This run uses the IHP SG13G2 PDK with a modified .lib file. The gates' delay, capacitance and power values were changed, so the results differ from those of the original IHP SG13G2. The other PDK files (.lef, .gds, wire RC) are unchanged.

## src/rtl/rv_bpu_pkg.sv

```systemverilog
// rv_bpu_pkg: shared definitions for the branch prediction unit.
//   - BPU_BIMODAL / BPU_GSHARE : PHT indexing mode selectors
//   - ctr_reset_val            : weakly-not-taken counter encoding
//   - ctr_next                 : saturating up/down counter step
//   - bidx_of / tag_of         : BTB index and tag extraction from a PC
// Functions work on 32/64-bit containers; callers cast to their own widths.
package rv_bpu_pkg;

    localparam int BPU_BIMODAL = 0;
    localparam int BPU_GSHARE  = 1;

    // 2^(ctr_w-1)-1: one step below the taken threshold.
    function automatic logic [31:0] ctr_reset_val(input int ctr_w);
        return 32'((64'd1 << (ctr_w - 1)) - 64'd1);
    endfunction

    function automatic logic [31:0] ctr_next(input logic [31:0] ctr,
                                             input logic        taken,
                                             input int          ctr_w);
        logic [31:0] ctr_max;
        ctr_max = 32'((64'd1 << ctr_w) - 64'd1);
        if (taken) begin
            return (ctr == ctr_max) ? ctr : ctr + 32'd1;
        end
        return (ctr == 32'd0) ? ctr : ctr - 32'd1;
    endfunction

    // Instructions are 4-byte aligned, so the index starts at bit 2.
    function automatic logic [31:0] bidx_of(input logic [63:0] pc, input int iw);
        return 32'((pc >> 2) & ((64'd1 << iw) - 64'd1));
    endfunction

    function automatic logic [31:0] tag_of(input logic [63:0] pc, input int iw,
                                           input int tag_w);
        return 32'((pc >> (2 + iw)) & ((64'd1 << tag_w) - 64'd1));
    endfunction

endpackage

```

## src/rtl/rv_bpu_if.sv

```systemverilog
// rv_bpu_if: IF lookup and EX resolution bus between the core and the BPU.
//   master : core side, drives lookup/resolution, receives prediction/flush
//   slave  : BPU side
// Signals: if_valid_i, if_pc_i -> pred_taken_o, pred_target_o, pred_ghr_o;
//          ex_* resolution inputs -> flush_o, redirect_pc_o.
interface rv_bpu_if #(
    parameter int XLEN  = 64,
    parameter int GHR_W = 4
);
    logic             if_valid_i;
    logic [XLEN-1:0]  if_pc_i;
    logic             pred_taken_o;
    logic [XLEN-1:0]  pred_target_o;
    logic [GHR_W-1:0] pred_ghr_o;
    logic             ex_valid_i;
    logic             ex_is_branch_i;
    logic [XLEN-1:0]  ex_pc_i;
    logic             ex_taken_i;
    logic [XLEN-1:0]  ex_target_i;
    logic             ex_pred_taken_i;
    logic [XLEN-1:0]  ex_pred_target_i;
    logic [GHR_W-1:0] ex_ghr_i;
    logic             flush_o;
    logic [XLEN-1:0]  redirect_pc_o;

    modport master (
        output if_valid_i, if_pc_i,
        output ex_valid_i, ex_is_branch_i, ex_pc_i, ex_taken_i, ex_target_i,
        output ex_pred_taken_i, ex_pred_target_i, ex_ghr_i,
        input  pred_taken_o, pred_target_o, pred_ghr_o, flush_o, redirect_pc_o
    );

    modport slave (
        input  if_valid_i, if_pc_i,
        input  ex_valid_i, ex_is_branch_i, ex_pc_i, ex_taken_i, ex_target_i,
        input  ex_pred_taken_i, ex_pred_target_i, ex_ghr_i,
        output pred_taken_o, pred_target_o, pred_ghr_o, flush_o, redirect_pc_o
    );
endinterface

```

## src/rtl/rv_bpu_btb.sv

```systemverilog
// rv_bpu_btb: branch target buffer storage.
//   clk, rst             : clock, synchronous active-high reset (valid bits only)
//   rd_idx -> rd_valid, rd_tag, rd_target : combinational read port
//   wr_en, wr_idx, wr_tag, wr_target      : synchronous write port (sets valid)
module rv_bpu_btb #(
    parameter  int XLEN    = 64,
    parameter  int ENTRIES = 16,
    parameter  int TAG_W   = 8,
    localparam int IW      = $clog2(ENTRIES)
) (
    input  logic             clk,
    input  logic             rst,
    input  logic [IW-1:0]    rd_idx,
    output logic             rd_valid,
    output logic [TAG_W-1:0] rd_tag,
    output logic [XLEN-1:0]  rd_target,
    input  logic             wr_en,
    input  logic [IW-1:0]    wr_idx,
    input  logic [TAG_W-1:0] wr_tag,
    input  logic [XLEN-1:0]  wr_target
);
    logic [ENTRIES-1:0] valid;
    logic [TAG_W-1:0]   tag_mem    [ENTRIES];
    logic [XLEN-1:0]    target_mem [ENTRIES];

    always_ff @(posedge clk) begin
        if (rst) begin
            valid <= '0;
        end else if (wr_en) begin
            valid[wr_idx] <= 1'b1;
        end
    end

    // Tags and targets carry no reset; a write coinciding with reset is dropped
    // so a stale payload never pairs with a later valid bit.
    always_ff @(posedge clk) begin
        if (wr_en && !rst) begin
            tag_mem[wr_idx]    <= wr_tag;
            target_mem[wr_idx] <= wr_target;
        end
    end

    assign rd_valid  = valid[rd_idx];
    assign rd_tag    = tag_mem[rd_idx];
    assign rd_target = target_mem[rd_idx];

endmodule

```

## src/rtl/rv_bpu.sv

```systemverilog
// rv_bpu: branch prediction unit (tagged BTB + PHT of saturating counters,
// bimodal or gshare indexing with a speculative GHR).
//   clk, rst : clock, synchronous active-high reset
//   bus      : rv_bpu_if slave -- IF lookup (combinational prediction) and
//              EX resolution (training, GHR repair, flush + redirect PC)
module rv_bpu
    import rv_bpu_pkg::*;
#(
    parameter int XLEN    = 64,
    parameter int ENTRIES = 16,
    parameter int TAG_W   = 8,
    parameter int CTR_W   = 2,
    parameter int GSHARE  = 0,
    parameter int GHR_W   = 4
) (
    input  logic     clk,
    input  logic     rst,
    rv_bpu_if.slave  bus
);
    localparam int IW = $clog2(ENTRIES);
    localparam logic [CTR_W-1:0] CTR_RST = CTR_W'(ctr_reset_val(CTR_W));

    logic [GHR_W-1:0] ghr;
    logic [CTR_W-1:0] pht [ENTRIES];

    logic [IW-1:0]    if_bidx, if_pidx, ex_bidx, ex_pidx;
    logic [TAG_W-1:0] if_tag, ex_tag;
    logic             btb_valid;
    logic [TAG_W-1:0] btb_tag;
    logic [XLEN-1:0]  btb_target;
    logic             hit, pred_taken, train, mispredict;

    // Shift a direction bit into a history; the cast drops the oldest bit,
    // which also covers a one-bit history.
    function automatic logic [GHR_W-1:0] ghr_push(input logic [GHR_W-1:0] h,
                                                  input logic b);
        return GHR_W'({h, b});
    endfunction

    assign if_bidx = IW'(bidx_of(64'(bus.if_pc_i), IW));
    assign if_tag  = TAG_W'(tag_of(64'(bus.if_pc_i), IW, TAG_W));
    assign ex_bidx = IW'(bidx_of(64'(bus.ex_pc_i), IW));
    assign ex_tag  = TAG_W'(tag_of(64'(bus.ex_pc_i), IW, TAG_W));

    // Training uses the history snapshot taken at lookup time, so the same
    // counter that produced the prediction is the one trained.
    assign if_pidx = (GSHARE == BPU_GSHARE) ? (if_bidx ^ IW'(ghr)) : if_bidx;
    assign ex_pidx = (GSHARE == BPU_GSHARE) ? (ex_bidx ^ IW'(bus.ex_ghr_i)) : ex_bidx;

    rv_bpu_btb #(
        .XLEN    (XLEN),
        .ENTRIES (ENTRIES),
        .TAG_W   (TAG_W)
    ) u_btb (
        .clk       (clk),
        .rst       (rst),
        .rd_idx    (if_bidx),
        .rd_valid  (btb_valid),
        .rd_tag    (btb_tag),
        .rd_target (btb_target),
        .wr_en     (train && bus.ex_taken_i),
        .wr_idx    (ex_bidx),
        .wr_tag    (ex_tag),
        .wr_target (bus.ex_target_i)
    );

    assign hit        = btb_valid && (btb_tag == if_tag);
    assign pred_taken = hit && pht[if_pidx][CTR_W-1];

    assign bus.pred_taken_o  = pred_taken;
    assign bus.pred_target_o = pred_taken ? btb_target : bus.if_pc_i + XLEN'(4);
    assign bus.pred_ghr_o    = ghr;

    assign train      = bus.ex_valid_i && bus.ex_is_branch_i;
    assign mispredict = train && ((bus.ex_taken_i != bus.ex_pred_taken_i) ||
                                  (bus.ex_taken_i && (bus.ex_target_i != bus.ex_pred_target_i)));

    assign bus.flush_o       = mispredict && !rst;
    assign bus.redirect_pc_o = !(mispredict && !rst) ? '0 :
                               bus.ex_taken_i ? bus.ex_target_i : bus.ex_pc_i + XLEN'(4);

    always_ff @(posedge clk) begin
        if (rst) begin
            for (int i = 0; i < ENTRIES; i++) begin
                pht[i] <= CTR_RST;
            end
        end else if (train) begin
            pht[ex_pidx] <= CTR_W'(ctr_next(32'(pht[ex_pidx]), bus.ex_taken_i, CTR_W));
        end
    end

    // Repair from EX outranks the speculative shift from IF.
    always_ff @(posedge clk) begin
        if (rst || (GSHARE != BPU_GSHARE)) begin
            ghr <= '0;
        end else if (mispredict) begin
            ghr <= ghr_push(bus.ex_ghr_i, bus.ex_taken_i);
        end else if (bus.if_valid_i && hit) begin
            ghr <= ghr_push(ghr, pred_taken);
        end
    end

endmodule

```

## src/flat_wrapper.sv

```systemverilog
// flat-port wrapper written by rule: the top's interface ports become plain ports
module rv_bpu_flat import rv_bpu_pkg::*;
#(
    parameter int XLEN    = 64,
    parameter int ENTRIES = 16,
    parameter int TAG_W   = 8,
    parameter int CTR_W   = 2,
    parameter int GSHARE  = 0,
    parameter int GHR_W   = 4
)
  (clk, rst, bus_if_valid_i, bus_if_pc_i, bus_ex_valid_i, bus_ex_is_branch_i, bus_ex_pc_i, bus_ex_taken_i, bus_ex_target_i, bus_ex_pred_taken_i, bus_ex_pred_target_i, bus_ex_ghr_i, bus_pred_taken_o, bus_pred_target_o, bus_pred_ghr_o, bus_flush_o, bus_redirect_pc_o);
  rv_bpu_if #(.XLEN(XLEN), .GHR_W(GHR_W)) bus_i ();
  input  logic clk;
  input  logic rst;
  input wire logic [$bits(bus_i.if_valid_i)-1:0] bus_if_valid_i;
  input wire logic [$bits(bus_i.if_pc_i)-1:0] bus_if_pc_i;
  input wire logic [$bits(bus_i.ex_valid_i)-1:0] bus_ex_valid_i;
  input wire logic [$bits(bus_i.ex_is_branch_i)-1:0] bus_ex_is_branch_i;
  input wire logic [$bits(bus_i.ex_pc_i)-1:0] bus_ex_pc_i;
  input wire logic [$bits(bus_i.ex_taken_i)-1:0] bus_ex_taken_i;
  input wire logic [$bits(bus_i.ex_target_i)-1:0] bus_ex_target_i;
  input wire logic [$bits(bus_i.ex_pred_taken_i)-1:0] bus_ex_pred_taken_i;
  input wire logic [$bits(bus_i.ex_pred_target_i)-1:0] bus_ex_pred_target_i;
  input wire logic [$bits(bus_i.ex_ghr_i)-1:0] bus_ex_ghr_i;
  output wire logic [$bits(bus_i.pred_taken_o)-1:0] bus_pred_taken_o;
  output wire logic [$bits(bus_i.pred_target_o)-1:0] bus_pred_target_o;
  output wire logic [$bits(bus_i.pred_ghr_o)-1:0] bus_pred_ghr_o;
  output wire logic [$bits(bus_i.flush_o)-1:0] bus_flush_o;
  output wire logic [$bits(bus_i.redirect_pc_o)-1:0] bus_redirect_pc_o;
  assign bus_i.if_valid_i = bus_if_valid_i;
  assign bus_i.if_pc_i = bus_if_pc_i;
  assign bus_i.ex_valid_i = bus_ex_valid_i;
  assign bus_i.ex_is_branch_i = bus_ex_is_branch_i;
  assign bus_i.ex_pc_i = bus_ex_pc_i;
  assign bus_i.ex_taken_i = bus_ex_taken_i;
  assign bus_i.ex_target_i = bus_ex_target_i;
  assign bus_i.ex_pred_taken_i = bus_ex_pred_taken_i;
  assign bus_i.ex_pred_target_i = bus_ex_pred_target_i;
  assign bus_i.ex_ghr_i = bus_ex_ghr_i;
  assign bus_pred_taken_o = bus_i.pred_taken_o;
  assign bus_pred_target_o = bus_i.pred_target_o;
  assign bus_pred_ghr_o = bus_i.pred_ghr_o;
  assign bus_flush_o = bus_i.flush_o;
  assign bus_redirect_pc_o = bus_i.redirect_pc_o;
  rv_bpu #(.XLEN(XLEN), .ENTRIES(ENTRIES), .TAG_W(TAG_W), .CTR_W(CTR_W), .GSHARE(GSHARE), .GHR_W(GHR_W)) u_core (.clk(clk), .rst(rst), .bus(bus_i));
endmodule
```

## config.mk

```make
export PLATFORM = ihp-sg13g2
export DESIGN_NAME = rv_bpu_flat
export DESIGN_NICKNAME = d
export VERILOG_FILES = /design/src/rtl/rv_bpu_pkg.sv /design/src/rtl/rv_bpu_if.sv /design/src/rtl/rv_bpu_btb.sv /design/src/rtl/rv_bpu.sv /design/src/flat_wrapper.sv
export SDC_FILE = /design/constraint.sdc
export NUM_CORES = 2
export LEC_CHECK = 0
export ABC_AREA = 1
export BUFFER_PORTS_ARGS = -buffer_cell sg13g2_buf_2
export CAP_MARGIN = 10
export CORE_ASPECT_RATIO = 1.25
export CORE_UTILIZATION = 41
export DETAILED_ROUTE_END_ITERATION = 16
export LIB_FILES = /design/modified/sg13g2_stdcell_typ_1p20V_25C.lib
export SKIP_LAST_GASP = 1
export SLEW_MARGIN = 20
export SYNTH_ARGS = -nofsm -noshare
export SYNTH_HDL_FRONTEND = slang
export SYNTH_SLANG_ARGS = --single-unit
```

## constraint.sdc

```tcl
create_clock -name clk -period 2.4 [get_ports clk]
set_input_delay 0.48 -clock clk [delete_from_list [all_inputs] [get_ports clk]]
set_output_delay 0.48 -clock clk [all_outputs]
set_load 0.02 [all_outputs]
```

## ihp-sg13g2_excerpts/config.mk

```make
# From ihp-sg13g2/config.mk (excerpt)
# The design's config.mk overrides what is set with ?=.
export DONT_USE_CELLS += \
sg13g2_lgcp_1 \
sg13g2_sighold \
sg13g2_slgcp_1 \
sg13g2_dfrbp_2
export CORE_MARGIN ?= 17.5
export PLACE_DENSITY ?= 0.65
export MIN_ROUTING_LAYER    ?= Metal2
export MAX_ROUTING_LAYER    ?= Metal5
```

## ihp-sg13g2_excerpts/tech.lef

```lef
# From ihp-sg13g2/lef/sg13g2_tech.lef (excerpt)
LAYER Metal1
  TYPE ROUTING ;
  DIRECTION HORIZONTAL ;
  PITCH 0.42 ;
  WIDTH 0.16 ;
END Metal1
LAYER Metal2
  TYPE ROUTING ;
  DIRECTION VERTICAL ;
  PITCH 0.48 ;
  WIDTH 0.20 ;
END Metal2
LAYER Metal3
  TYPE ROUTING ;
  DIRECTION HORIZONTAL ;
  PITCH 0.42 ;
  WIDTH 0.20 ;
END Metal3
LAYER Metal4
  TYPE ROUTING ;
  DIRECTION VERTICAL ;
  PITCH 0.48 ;
  WIDTH 0.20 ;
END Metal4
LAYER Metal5
  TYPE ROUTING ;
  DIRECTION HORIZONTAL ;
  PITCH 0.42 ;
  WIDTH 0.20 ;
END Metal5
# From ihp-sg13g2/lef/sg13g2_stdcell.lef (excerpt)
SITE CoreSite
  CLASS CORE ;
  SIZE 0.48 BY 3.78 ;
END CoreSite
```

## ihp-sg13g2_excerpts/setRC.tcl

```tcl
# From ihp-sg13g2/setRC.tcl (excerpt)
# kohm/um and pF/um, for estimates until the routed wires are extracted.
set_layer_rc -layer Metal2 -resistance 2.53519E-03 -capacitance 1.69121E-04
set_layer_rc -layer Metal3 -resistance 1.54329E-03 -capacitance 1.82832E-04
set_layer_rc -layer Metal4 -resistance 6.31424E-04 -capacitance 1.66454E-04
set_layer_rc -layer Metal5 -resistance 6.84051E-04 -capacitance 8.57431E-05
set_wire_rc -signal -resistance 2.07259E-03 -capacitance 1.73072E-04
set_wire_rc -clock -resistance 2.48603E-03 -capacitance 1.44812E-04
```

## ihp-sg13g2_excerpts/modified/cells.lib

```liberty
/* modified .lib (not the original values) */
/* An excerpt, not the whole library; the values are the modified ones that the flow read. Cells:
   for some kinds of gate, the type with the most total area after synthesis. It also covers part of
   the worst setup path after synthesis. Delay tables are given for some arcs of that path, cut to
   the rows and columns near its slews and loads. Further tables are examples, with their first few
   index points only. Everything else is left out. */
/* /design/modified/sg13g2_stdcell_typ_1p20V_25C.lib (modified) */
library (sg13g2_stdcell_typ_1p20V_25C) {
  delay_model : table_lookup;
  capacitive_load_unit (1,pf);
  leakage_power_unit : "1pW";
  time_unit : "1ns";
  voltage_unit : "1V";
  nom_voltage : 1.2;
  power_lut_template (POWER_7x7ds1) {
    variable_1 : input_transition_time;
    variable_2 : total_output_net_capacitance;
  }
  lu_table_template (TIMING_DELAY_7x7ds1) {
    variable_1 : input_net_transition;
    variable_2 : total_output_net_capacitance;
  }
  power_lut_template (passive_POWER_7x1ds1) {
    variable_1 : input_transition_time;
  }
  cell (sg13g2_a21oi_1) {
    area : 9.072;
    pin (Y) {
      direction : "output";
      function : "!((A1*A2)+B1)";
      timing () {
        related_pin : "A1";
        timing_sense : negative_unate;
        timing_type : combinational;
        cell_fall (TIMING_DELAY_7x7ds1) {
          index_1 ("0.0186, 0.0966");
          index_2 ("0.001, 0.0234");
          values ( \
            "0.0296154, 0.100708", \
            "0.0514745, 0.132215" \
          );
        }
      }
    }
    pin (A1) {
      direction : "input";
      capacitance : 0.00449074;
      rise_capacitance : 0.00444902;
      fall_capacitance : 0.00453246;
    }
    pin (A2) {
      direction : "input";
      capacitance : 0.00454374;
      rise_capacitance : 0.00461277;
      fall_capacitance : 0.00447471;
    }
    pin (B1) {
      direction : "input";
      capacitance : 0.00428865;
      rise_capacitance : 0.00439371;
      fall_capacitance : 0.00418361;
    }
  }
  cell (sg13g2_a22oi_1) {
    area : 10.8486;
    cell_leakage_power : 183.302;
    pin (Y) {
      direction : "output";
      function : "!((A1*A2)+(B1*B2))";
    }
    pin (A1) {
      direction : "input";
      capacitance : 0.00462438;
      rise_capacitance : 0.00459005;
      fall_capacitance : 0.00465871;
    }
    pin (A2) {
      direction : "input";
      capacitance : 0.00461258;
      rise_capacitance : 0.00468912;
      fall_capacitance : 0.00453605;
    }
    pin (B1) {
      direction : "input";
      capacitance : 0.00452643;
      rise_capacitance : 0.00473082;
      fall_capacitance : 0.00432204;
    }
    pin (B2) {
      direction : "input";
      capacitance : 0.00449293;
      rise_capacitance : 0.0045874;
      fall_capacitance : 0.00439848;
    }
  }
  cell (sg13g2_and2_1) {
    area : 9.072;
    cell_leakage_power : 166.508;
    pin (X) {
      direction : "output";
      function : "(A*B)";
    }
    pin (A) {
      direction : "input";
      capacitance : 0.00330533;
      rise_capacitance : 0.00330768;
      fall_capacitance : 0.00330296;
    }
    pin (B) {
      direction : "input";
      capacitance : 0.00329696;
      rise_capacitance : 0.00336635;
      fall_capacitance : 0.00322756;
    }
  }
  cell (sg13g2_and3_2) {
    area : 12.7008;
    pin (X) {
      direction : "output";
      function : "(A*B*C)";
      timing () {
        related_pin : "A";
        timing_sense : positive_unate;
        timing_type : combinational;
        cell_rise (TIMING_DELAY_7x7ds1) {
          index_1 ("0.0186, 0.0966, 0.174");
          index_2 ("0.001, 0.0468");
          values ( \
            "0.0649942, 0.116371", \
            "0.0850779, 0.136841", \
            "0.101006, 0.153676" \
          );
        }
      }
    }
    pin (A) {
      direction : "input";
      capacitance : 0.0033208;
      rise_capacitance : 0.00331595;
      fall_capacitance : 0.00332565;
    }
    pin (B) {
      direction : "input";
      capacitance : 0.00328115;
      rise_capacitance : 0.00334208;
      fall_capacitance : 0.00322022;
    }
    pin (C) {
      direction : "input";
      capacitance : 0.00328619;
      rise_capacitance : 0.00336175;
      fall_capacitance : 0.00321064;
    }
  }
  cell (sg13g2_and4_1) {
    area : 14.5152;
    pin (X) {
      direction : "output";
      function : "(A*B*C*D)";
      timing () {
        related_pin : "B";
        timing_sense : positive_unate;
        timing_type : combinational;
        cell_rise (TIMING_DELAY_7x7ds1) {
          index_1 ("0.0186, 0.0966");
          index_2 ("0.001, 0.0234, 0.039");
          values ( \
            "0.0739981, 0.122262, 0.148343", \
            "0.0910867, 0.139516, 0.16587" \
          );
        }
      }
    }
    pin (A) {
      direction : "input";
      capacitance : 0.0030807;
      rise_capacitance : 0.00306332;
      fall_capacitance : 0.00309808;
    }
    pin (B) {
      direction : "input";
      capacitance : 0.00324453;
      rise_capacitance : 0.00328934;
      fall_capacitance : 0.0031997;
    }
    pin (C) {
      direction : "input";
      capacitance : 0.00323855;
      rise_capacitance : 0.00329546;
      fall_capacitance : 0.00318163;
    }
    pin (D) {
      direction : "input";
      capacitance : 0.00324889;
      rise_capacitance : 0.00331808;
      fall_capacitance : 0.0031797;
    }
  }
  cell (sg13g2_buf_1) {
    area : 7.2576;
    cell_leakage_power : 110.317;
    pin (X) {
      direction : "output";
      function : "A";
    }
    pin (A) {
      direction : "input";
      capacitance : 0.00248973;
      rise_capacitance : 0.002522;
      fall_capacitance : 0.00245746;
    }
  }
  cell (sg13g2_buf_8) {
    area : 23.5872;
    pin (X) {
      direction : "output";
      function : "A";
      timing () {
        related_pin : "A";
        timing_sense : positive_unate;
        timing_type : combinational;
        cell_rise (TIMING_DELAY_7x7ds1) {
          index_1 ("0.0186, 0.0966");
          index_2 ("0.001, 0.1872");
          values ( \
            "0.0284939, 0.0656426", \
            "0.047776, 0.0855245" \
          );
        }
      }
    }
    pin (A) {
      direction : "input";
      capacitance : 0.00942236;
      rise_capacitance : 0.00957974;
      fall_capacitance : 0.00926499;
    }
  }
  cell (sg13g2_dfrbpq_1) {
    area : 48.9888;
    cell_leakage_power : 750.459;
    pin (Q) {
      direction : "output";
      function : "IQ";
      timing () {
        related_pin : "CLK";
        timing_sense : non_unate;
        timing_type : rising_edge;
        cell_rise (TIMING_DELAY_7x7ds1) {
          index_1 ("0.0186, 0.0966, 0.174");
          index_2 ("0.001, 0.0234");
          values ( \
            "0.135991, 0.192754", \
            "0.168678, 0.225941", \
            "0.19101, 0.248168" \
          );
        }
      }
    }
    pin (CLK) {
      direction : "input";
      capacitance : 0.00282507;
      rise_capacitance : 0.00302874;
      fall_capacitance : 0.00258746;
      internal_power () {
        rise_power (passive_POWER_7x1ds1) {
          index_1 ("0.0186, 0.0966, 0.174");
          values ( \
            "0.00872697, 0.0084218, 0.00844265" \
          );
        }
      }
    }
    pin (D) {
      direction : "input";
      capacitance : 0.00144801;
      rise_capacitance : 0.00143772;
      fall_capacitance : 0.00145831;
    }
    pin (RESET_B) {
      direction : "input";
      capacitance : 0.00518839;
      rise_capacitance : 0.00519852;
      fall_capacitance : 0.00517995;
    }
    ff (IQ,IQN) {
      clear : "RESET_B'";
      clocked_on : "CLK";
      next_state : "D";
    }
  }
  cell (sg13g2_inv_1) {
    area : 5.4432;
    cell_leakage_power : 125.376;
    pin (Y) {
      direction : "output";
      function : "!(A)";
      timing () {
        related_pin : "A";
        timing_sense : negative_unate;
        timing_type : combinational;
        cell_rise (TIMING_DELAY_7x7ds1) {
          index_1 ("0.0186, 0.0966");
          index_2 ("0.001, 0.0234, 0.039");
          values ( \
            "0.0143953, 0.0594278, 0.0896959", \
            "0.0278834, 0.0891653, 0.120639" \
          );
        }
      }
    }
    pin (A) {
      direction : "input";
      capacitance : 0.00312552;
      rise_capacitance : 0.00318193;
      fall_capacitance : 0.00306912;
    }
  }
  cell (sg13g2_mux2_1) {
    area : 18.144;
    cell_leakage_power : 268.51;
    pin (X) {
      direction : "output";
      function : "(!S*A0)+(S*A1)";
      timing () {
        related_pin : "A0";
        timing_sense : positive_unate;
        timing_type : combinational;
        cell_rise (TIMING_DELAY_7x7ds1) {
          index_1 ("0.0186, 0.0966, 0.174");
          index_2 ("0.001, 0.0234");
          values ( \
            "0.0614324, 0.116346", \
            "0.0890472, 0.144219", \
            "0.107839, 0.163705" \
          );
        }
      }
    }
    pin (A0) {
      direction : "input";
      capacitance : 0.00383716;
      rise_capacitance : 0.00389575;
      fall_capacitance : 0.00377855;
    }
    pin (A1) {
      direction : "input";
      capacitance : 0.00398076;
      rise_capacitance : 0.00403912;
      fall_capacitance : 0.0039224;
    }
    pin (S) {
      direction : "input";
      capacitance : 0.00696943;
      rise_capacitance : 0.00703329;
      fall_capacitance : 0.00690556;
    }
  }
  cell (sg13g2_nand2_1) {
    area : 7.2576;
    cell_leakage_power : 73.121;
    pin (Y) {
      direction : "output";
      function : "!(A*B)";
      timing () {
        related_pin : "A";
        timing_sense : negative_unate;
        timing_type : combinational;
        cell_fall (TIMING_DELAY_7x7ds1) {
          index_1 ("0.0186, 0.0966");
          index_2 ("0.001, 0.0234");
          values ( \
            "0.0244209, 0.100555", \
            "0.0428743, 0.134135" \
          );
        }
      }
      internal_power () {
        related_pin : "B";
        rise_power (POWER_7x7ds1) {
          index_1 ("0.0186, 0.0966");
          index_2 ("0.001, 0.0234");
          values ( \
            "0.00149616, 0.00160932", \
            "0.00137915, 0.00150491" \
          );
        }
      }
    }
    pin (A) {
      direction : "input";
      capacitance : 0.00409802;
      rise_capacitance : 0.00415725;
      fall_capacitance : 0.00403879;
    }
    pin (B) {
      direction : "input";
      capacitance : 0.00422893;
      rise_capacitance : 0.00439636;
      fall_capacitance : 0.00406148;
    }
  }
  cell (sg13g2_nor2_1) {
    area : 7.2576;
    cell_leakage_power : 148.433;
    pin (Y) {
      direction : "output";
      function : "!(A+B)";
    }
    pin (A) {
      direction : "input";
      capacitance : 0.00301027;
      rise_capacitance : 0.00298206;
      fall_capacitance : 0.00303849;
    }
    pin (B) {
      direction : "input";
      capacitance : 0.00288987;
      rise_capacitance : 0.00296284;
      fall_capacitance : 0.00281689;
    }
  }
  cell (sg13g2_nor2_2) {
    area : 10.8864;
    pin (Y) {
      direction : "output";
      function : "!(A+B)";
      timing () {
        related_pin : "A";
        timing_sense : negative_unate;
        timing_type : combinational;
        cell_rise (TIMING_DELAY_7x7ds1) {
          index_1 ("0.0186, 0.0966");
          index_2 ("0.001, 0.0234");
          values ( \
            "0.0338794, 0.0913346", \
            "0.0539462, 0.117732" \
          );
        }
      }
    }
    pin (A) {
      direction : "input";
      capacitance : 0.00574529;
      rise_capacitance : 0.00570002;
      fall_capacitance : 0.00579055;
    }
    pin (B) {
      direction : "input";
      capacitance : 0.00554828;
      rise_capacitance : 0.00569361;
      fall_capacitance : 0.00540293;
    }
  }
  cell (sg13g2_o21ai_1) {
    area : 9.072;
    cell_leakage_power : 244.415;
    pin (Y) {
      direction : "output";
      function : "!((A1+A2)*B1)";
      timing () {
        related_pin : "A1";
        timing_sense : negative_unate;
        timing_type : combinational;
        cell_rise (TIMING_DELAY_7x7ds1) {
          index_1 ("0.0186, 0.0966");
          index_2 ("0.001, 0.0234, 0.039");
          values ( \
            "0.0367628, 0.122995, 0.182041", \
            "0.0524416, 0.140818, 0.20002" \
          );
        }
      }
      internal_power () {
        related_pin : "B1";
        rise_power (POWER_7x7ds1) {
          index_1 ("0.0186, 0.0966");
          index_2 ("0.001, 0.0234");
          values ( \
            "0.00157079, 0.00204713", \
            "0.00142854, 0.00182821" \
          );
        }
      }
    }
    pin (A1) {
      direction : "input";
      capacitance : 0.00485503;
      rise_capacitance : 0.00498842;
      fall_capacitance : 0.00472164;
    }
    pin (A2) {
      direction : "input";
      capacitance : 0.00481046;
      rise_capacitance : 0.00507966;
      fall_capacitance : 0.00454127;
    }
    pin (B1) {
      direction : "input";
      capacitance : 0.00462187;
      rise_capacitance : 0.00475145;
      fall_capacitance : 0.00449228;
    }
  }
  cell (sg13g2_or4_1) {
    area : 14.5152;
    cell_leakage_power : 121.627;
    pin (X) {
      direction : "output";
      function : "(A+B+C+D)";
      timing () {
        related_pin : "A";
        timing_sense : positive_unate;
        timing_type : combinational;
        cell_rise (TIMING_DELAY_7x7ds1) {
          index_1 ("0.0186, 0.0966, 0.174");
          index_2 ("0.001, 0.0234");
          values ( \
            "0.0398545, 0.0809427", \
            "0.0652717, 0.10627", \
            "0.0828354, 0.124562" \
          );
        }
      }
    }
    pin (A) {
      direction : "input";
      capacitance : 0.00331245;
      rise_capacitance : 0.00332931;
      fall_capacitance : 0.00329559;
    }
    pin (B) {
      direction : "input";
      capacitance : 0.00319635;
      rise_capacitance : 0.00324128;
      fall_capacitance : 0.00315144;
    }
    pin (C) {
      direction : "input";
      capacitance : 0.00315442;
      rise_capacitance : 0.00321967;
      fall_capacitance : 0.00308918;
    }
    pin (D) {
      direction : "input";
      capacitance : 0.00304933;
      rise_capacitance : 0.00318281;
      fall_capacitance : 0.00291585;
    }
  }
  cell (sg13g2_tiehi) {
    area : 7.2576;
    cell_leakage_power : 58.6468;
    pin (L_HI) {
      direction : "output";
      function : "1";
    }
  }
  cell (sg13g2_xnor2_1) {
    area : 14.5152;
    cell_leakage_power : 325.261;
    pin (Y) {
      direction : "output";
      function : "!(A^B)";
      timing () {
        related_pin : "A";
        timing_sense : non_unate;
        timing_type : combinational;
        cell_rise (TIMING_DELAY_7x7ds1) {
          index_1 ("0.0186, 0.0966, 0.174");
          index_2 ("0.001, 0.0234, 0.039");
          values ( \
            "0.0271981, 0.0932075, 0.138174", \
            "0.0409689, 0.109291, 0.15444", \
            "0.0495236, 0.123184, 0.168721" \
          );
        }
      }
    }
    pin (A) {
      direction : "input";
      capacitance : 0.00702724;
      rise_capacitance : 0.00706873;
      fall_capacitance : 0.00698575;
    }
    pin (B) {
      direction : "input";
      capacitance : 0.00636039;
      rise_capacitance : 0.00638701;
      fall_capacitance : 0.00633376;
    }
  }
}
```

The following results are with the modified .lib, not the original.
* Cells and area after synthesis, for the excerpt's cell types
** Instances and area
- dfrbpq_1 :: number 1200, area 58786.6 µm²
- o21ai_1 :: number 1385, area 12564.7 µm²
- nand2_1 :: number 1437, area 10429.2 µm²
- a22oi_1 :: number 436, area 4730.0 µm²
- buf_1 :: number 625, area 4536.0 µm²
- a21oi_1 :: number 269, area 2440.4 µm²
- inv_1 :: number 300, area 1633.0 µm²
- nor2_1 :: number 130, area 943.5 µm²
- xnor2_1 :: number 56, area 812.9 µm²
- and2_1 :: number 59, area 535.2 µm²
- and3_2 :: number 22, area 279.4 µm²
- and4_1 :: number 9, area 130.6 µm²
- nor2_2 :: number 6, area 65.3 µm²
- buf_8 :: number 2, area 47.2 µm²
- mux2_1 :: number 1, area 18.1 µm²
- or4_1 :: number 1, area 14.5 µm²
- tiehi :: number 1, area 7.3 µm²
- other types (19) :: number 630, area 6682.4 µm²
- all cells :: number 6569, area 104656.3 µm²

* Slew, load and delay along the worst setup path after synthesis
Ideal clock, no wire load.
** Start of the path
- Path kind :: input to output
- Input arrival :: 0.4800 ns
** Arcs
- buf_4 :: arc A -> X, transitions rise -> rise, slew at the input 0.0000 ns, fanout 7, load 0.0249 pF, cell delay 0.0410 ns, arrival at the output 0.5210 ns
- nand2_1 :: arc A -> Y, transitions rise -> fall, slew at the input 0.0210 ns, fanout 2, load 0.0082 pF, cell delay 0.0498 ns, arrival at the output 0.5708 ns
- nor2_2 :: arc A -> Y, transitions fall -> rise, slew at the input 0.0474 ns, fanout 3, load 0.0177 pF, cell delay 0.0858 ns, arrival at the output 0.6566 ns
- nand2_2 :: arc A -> Y, transitions rise -> fall, slew at the input 0.0810 ns, fanout 3, load 0.0163 pF, cell delay 0.0677 ns, arrival at the output 0.7242 ns
- nor2_2 :: arc B -> Y, transitions fall -> rise, slew at the input 0.0560 ns, fanout 2, load 0.0074 pF, cell delay 0.0536 ns, arrival at the output 0.7779 ns
- and4_1 :: arc B -> X, transitions rise -> rise, slew at the input 0.0472 ns, fanout 1, load 0.0042 pF, cell delay 0.0873 ns, arrival at the output 0.8652 ns
- buf_4 :: arc A -> X, transitions rise -> rise, slew at the input 0.0254 ns, fanout 4, load 0.0159 pF, cell delay 0.0442 ns, arrival at the output 0.9094 ns
- and2_1 :: arc A -> X, transitions rise -> rise, slew at the input 0.0171 ns, fanout 1, load 0.0096 pF, cell delay 0.0534 ns, arrival at the output 0.9628 ns
- buf_8 :: arc A -> X, transitions rise -> rise, slew at the input 0.0309 ns, fanout 4, load 0.0195 pF, cell delay 0.0352 ns, arrival at the output 0.9980 ns
- nand2_2 :: arc A -> Y, transitions rise -> fall, slew at the input 0.0122 ns, fanout 4, load 0.0190 pF, cell delay 0.0526 ns, arrival at the output 1.0506 ns
- nor2b_2 :: arc A -> Y, transitions fall -> rise, slew at the input 0.0598 ns, fanout 1, load 0.0042 pF, cell delay 0.0446 ns, arrival at the output 1.0951 ns
- buf_4 :: arc A -> X, transitions rise -> rise, slew at the input 0.0374 ns, fanout 5, load 0.0262 pF, cell delay 0.0518 ns, arrival at the output 1.1469 ns
- [... 2 more ...]
- nand2_2 :: arc A -> Y, transitions rise -> fall, slew at the input 0.0623 ns, fanout 5, load 0.0230 pF, cell delay 0.0757 ns, arrival at the output 1.3293 ns
- nor2_2 :: arc B -> Y, transitions fall -> rise, slew at the input 0.0685 ns, fanout 4, load 0.0152 pF, cell delay 0.0799 ns, arrival at the output 1.4092 ns
- and3_2 :: arc A -> X, transitions rise -> rise, slew at the input 0.0744 ns, fanout 2, load 0.0075 pF, cell delay 0.0866 ns, arrival at the output 1.4959 ns
- and2_2 :: arc A -> X, transitions rise -> rise, slew at the input 0.0250 ns, fanout 2, load 0.0065 pF, cell delay 0.0548 ns, arrival at the output 1.5506 ns
- and2_1 :: arc A -> X, transitions rise -> rise, slew at the input 0.0207 ns, fanout 1, load 0.0042 pF, cell delay 0.0447 ns, arrival at the output 1.5954 ns
- buf_4 :: arc A -> X, transitions rise -> rise, slew at the input 0.0184 ns, fanout 4, load 0.0217 pF, cell delay 0.0447 ns, arrival at the output 1.6401 ns
- nand2_2 :: arc A -> Y, transitions rise -> fall, slew at the input 0.0198 ns, fanout 3, load 0.0123 pF, cell delay 0.0429 ns, arrival at the output 1.6830 ns
- nor2_2 :: arc B -> Y, transitions fall -> rise, slew at the input 0.0464 ns, fanout 4, load 0.0230 pF, cell delay 0.0946 ns, arrival at the output 1.7776 ns
- nand2_2 :: arc A -> Y, transitions rise -> fall, slew at the input 0.0978 ns, fanout 1, load 0.0054 pF, cell delay 0.0490 ns, arrival at the output 1.8266 ns
- nor2_2 :: arc B -> Y, transitions fall -> rise, slew at the input 0.0349 ns, fanout 4, load 0.0192 pF, cell delay 0.0801 ns, arrival at the output 1.9067 ns
- a21oi_1 :: arc A1 -> Y, transitions rise -> fall, slew at the input 0.0849 ns, fanout 1, load 0.0047 pF, cell delay 0.0614 ns, arrival at the output 1.9681 ns
- o21ai_1 :: arc A1 -> Y, transitions fall -> rise, slew at the input 0.0439 ns, fanout 1, load 0.0200 pF, cell delay 0.1156 ns, arrival at the output 2.0837 ns
** End of the path
- Arrival time :: 2.0837 ns
- Required time :: 1.9200 ns
- Setup slack :: -0.1637 ns

The following results are with the modified .lib, not the original.
==> flow_summary.ini <==
[grt]
antenna_found_initial = 3
grt-ovfl-total = 0
grt_usage_pct = 12.3
grt_pass1_wl_mm = 415
grt_max_degree = 17
grt_pass1_vias = 53700

[sta]
setup_viol = 22
holdWs_ns = 0.233
finalClockSkew_ns = 0.0117
hold_viol_final = 0
worst_pin_slew_ns = 0.487
drv_slew = 0
worst_slack_ns = -0.196
drv_fanout = 1
max-slew-margin-rel_pct = 80.6
rsz0062_at_grt = true
timing.fmax_mhz = 385
min_period_ns = 2.60
fin_crit_sh_pct = 108

[logic_synthesis]
syn_area_sq_um = 105000
yosysWarnings = 1
synth_ff_type = dfrbpq_1
synthTopCellsByCount = 1,437 x nand2_1, 1,385 x o21ai_1, 1,200 x dfrbpq_1, 625 x buf_1, 436 x a22oi_1
synth_cell_types = 36
synth_area_leaders = dfrbpq_1 56%, o21ai_1 12%, nand2_1 10%
ys_seq_area_share_pct = 56.2
avgSynthCellArea_sq_um = 15.9
netlist_instances = 6569
synth_seq_cells = 1200
yosysTopAreaCell = dfrbpq_1
synth.most_common_cell = nand2_1
synth_top_area_share_pct = 56.2

[clock_tree]
clock_tree.buffer_depth = 4
cts_hold_buf = 0
cts.sinks = 1200
clkTransAtPathRegs_ns = 0.01
clockRootBuffer = buf_16
htree_levels = 5
clk_latency_ns = 0.21
cts_made_buffers = 199
cts_tree = built

[placement]
io_buffer_count = 391
dpl.hpwl_mm = 227
dpl-instance-area_sq_um = 122000
placed_cells = 8668
place.gp.congestion = 0.622

[floorplanning]
die-area_sq_um = 292000
die_w_um = 487
pin_count = 401
row_count = 149
die_y_um = 600
n_tap_cell = 0
core_area_sq_um = 254000
start_util_pct = 41.2

[detailed_routing]
avgViaCountPerCell = 6.14
antenna_left = 0
drt-total-wl_mm = 290
drtPass1Iterations = 5
drt_iter0_drc = 3457
post-route-drc-count = 0
num_vias = 55000
wl_per_cell_um = 32.4

[worst_setup_path]
cp-start-kind = input port
regToRegEndpoint = u_core.pht[1][0]$_SDFFCE_PN1P_
cp.arrival_ns = 2.12
rrSetupSlack_ns = 1.31
crit_fanout = 2
worstPathRequired_ns = 1.92
endpoint_kind = primary output
r2r_cells = 10
worstReg2RegStart = u_core.pht[10][1]$_SDFFCE_PN0P_
crit_type = in2out

[pwr]
total_power_mw = 49.8
powerDensity_nw_per_um2 = 376
clock_power_share_pct = 45.2
swShare_pct = 19.4
leakagePower_nw = 8930
seqPwrFrac_pct = 47.8
intPower_mw = 40.1
p_switching_mw = 9.67
peakVddDrop_v = 0.0135
p_comb_share_pct = 7.0

[layout]
finalNonFillerCells = 8958
drive_gt1_share_pct = 10.3
final_nets = 9217
design_area_sq_um = 132000
num_antenna_cells = 0
area_growth_syn_to_layout_pct = 26.4
fill_cells = 14400
fin_util_pct = 52.1

[min_path]
hold_end = u_core.u_btb.valid[6]$_SDFFE_PP0P_
min_path_cells = 2
hold_class = reg2reg
hold_start = u_core.u_btb.valid[6]$_SDFFE_PP0P_

[run_status]
status = finished, violations left
violations = fanout limit, setup timing

[run]
maxCapViolations = 0
[final cells by class]
cell class                      count  area (sq um)  area share, %
Tie cell                         1204          8740           6.60
Clock buffer                      209          9480           7.17
Inverter                          302          1660           1.26
Timing Repair Buffer             1614         13800           10.5
Sequential cell                  1200         58800           44.4
Multi-Input combinational cell   4429         39800           30.1
[layout by cell type (no fill, tap or decap), types with 18 or more instances in the layout]
cell type / netlist / final
and2_1: 59 / 52
buf_8: 2 / 51
nand2_1: 1437 / 1422
nor2_2: 6 / 23
a221oi_1: 75 / 75
buf_4: 4 / 47
dfrbpq_1: 1200 / 1200
a21oi_1: 269 / 265
tiehi: 1 / 1200
a22oi_1: 436 / 436
xor2_1: 23 / 23
xnor2_1: 56 / 56
nor2_1: 130 / 113
and3_2: 22 / 22
nand4_1: 21 / 21
nor3_1: 35 / 24
inv_1: 300 / 291
buf_2: 5 / 502
a21o_1: 62 / 61
nand2b_1: 31 / 30
nand2_2: 7 / 22
buf_16: 0 / 210
o21ai_1: 1385 / 1385
nand3_1: 272 / 272
buf_1: 625 / 1013
nor2b_1: 42 / 41
nand3b_1: 18 / 18
[worst max-delay path, cell delays in order]
cell	delay, ns
buf_8	0.03
nand2_2	0.04
nor2_2	0.07
nand2_2	0.05
buf_8	0.04
nor2_2	0.06
and4_2	0.11
buf_8	0.04
and2_1	0.05
buf_2	0.04
nand2_2	0.04
nor2_2	0.04
nand4_1	0.07
buf_2	0.06
nor3_2	0.09
buf_2	0.06
nand4_1	0.20
buf_4	0.08
nor3_2	0.07
buf_2	0.05
nand4_1	0.08
buf_2	0.05
nor3_2	0.07
xnor2_1	0.04
o21ai_1	0.05
buf_2	0.05
[how the worst max path moves through the flow]
stage               slack [ns]                    end  cells past startpoint      startpoint
finish                   -0.20  bus_pred_target_o[62]                     26  bus_if_pc_i[3]
global route             -0.43  bus_pred_target_o[62]                     26  bus_if_pc_i[3]
CTS                      -0.37  bus_pred_target_o[62]                     25  bus_if_pc_i[4]
detailed placement       -0.55  bus_pred_target_o[62]                     25  bus_if_pc_i[2]
global placement         -0.61  bus_pred_target_o[62]                     25  bus_if_pc_i[2]
floorplan                -0.15  bus_pred_target_o[56]                     26  bus_if_pc_i[5]
[power groups by stage]
stage / Sequential (mW) / Combinational [mW] / Clock [mW]
after floorplan: 23.7 / 2.12 / 0
after global placement: 23.8 / 3.30 / 0
after detailed placement: 23.9 / 3.37 / 0
after CTS: 23.8 / 3.41 / 22.5
after global routing: 23.9 / 3.85 / 23.2
final: 23.8 / 3.50 / 22.5
[metrics by stage]
step           TNS (ns)  setup slack, ns
2_1_floorplan    -0.428           -0.147
3_3_place_gp      -9.50           -0.606
3_5_place_dp      -9.67           -0.553
4_1_cts           -4.17           -0.371
5_1_grt           -7.24           -0.431
6_report          -2.35           -0.196
[state kept, by name, indices dropped and copies added, names as in the netlist]
name and flops:
u_core.pht 32, u_core.u_btb.tag_mem 128, u_core.u_btb.target_mem 1024, u_core.u_btb.valid 16
[per-layer routing]
metal	vias to the layer above	GRT usage (%)	routed length [um]
Metal1	27100	-	-
Metal2	26000	28.6	139000
Metal3	1947	20.7	133000
Metal4	24	0.669	16900
Metal5	-	0.0279	310
[kinds of logic after synthesis]
logic type,share of synthesized area [%]
AO/OA/AOI/OAI,20.6
XOR/XNOR,1.10
buffers and inverters,6.05
flip-flops,56.2
multiplexers,0.0173
other,0.0139
AND/OR/NAND/NOR,16.0
[timing repair]
| item | in CTS | in global routing |
|---|---|---|
| setup buffers | 15 | 74 |
| pin swaps | 33 | 58 |
| endpoints found under the setup margin | 70 | 81 |
| resized for setup | 56 | 70 |
Power figures use the tool's default switching activity.
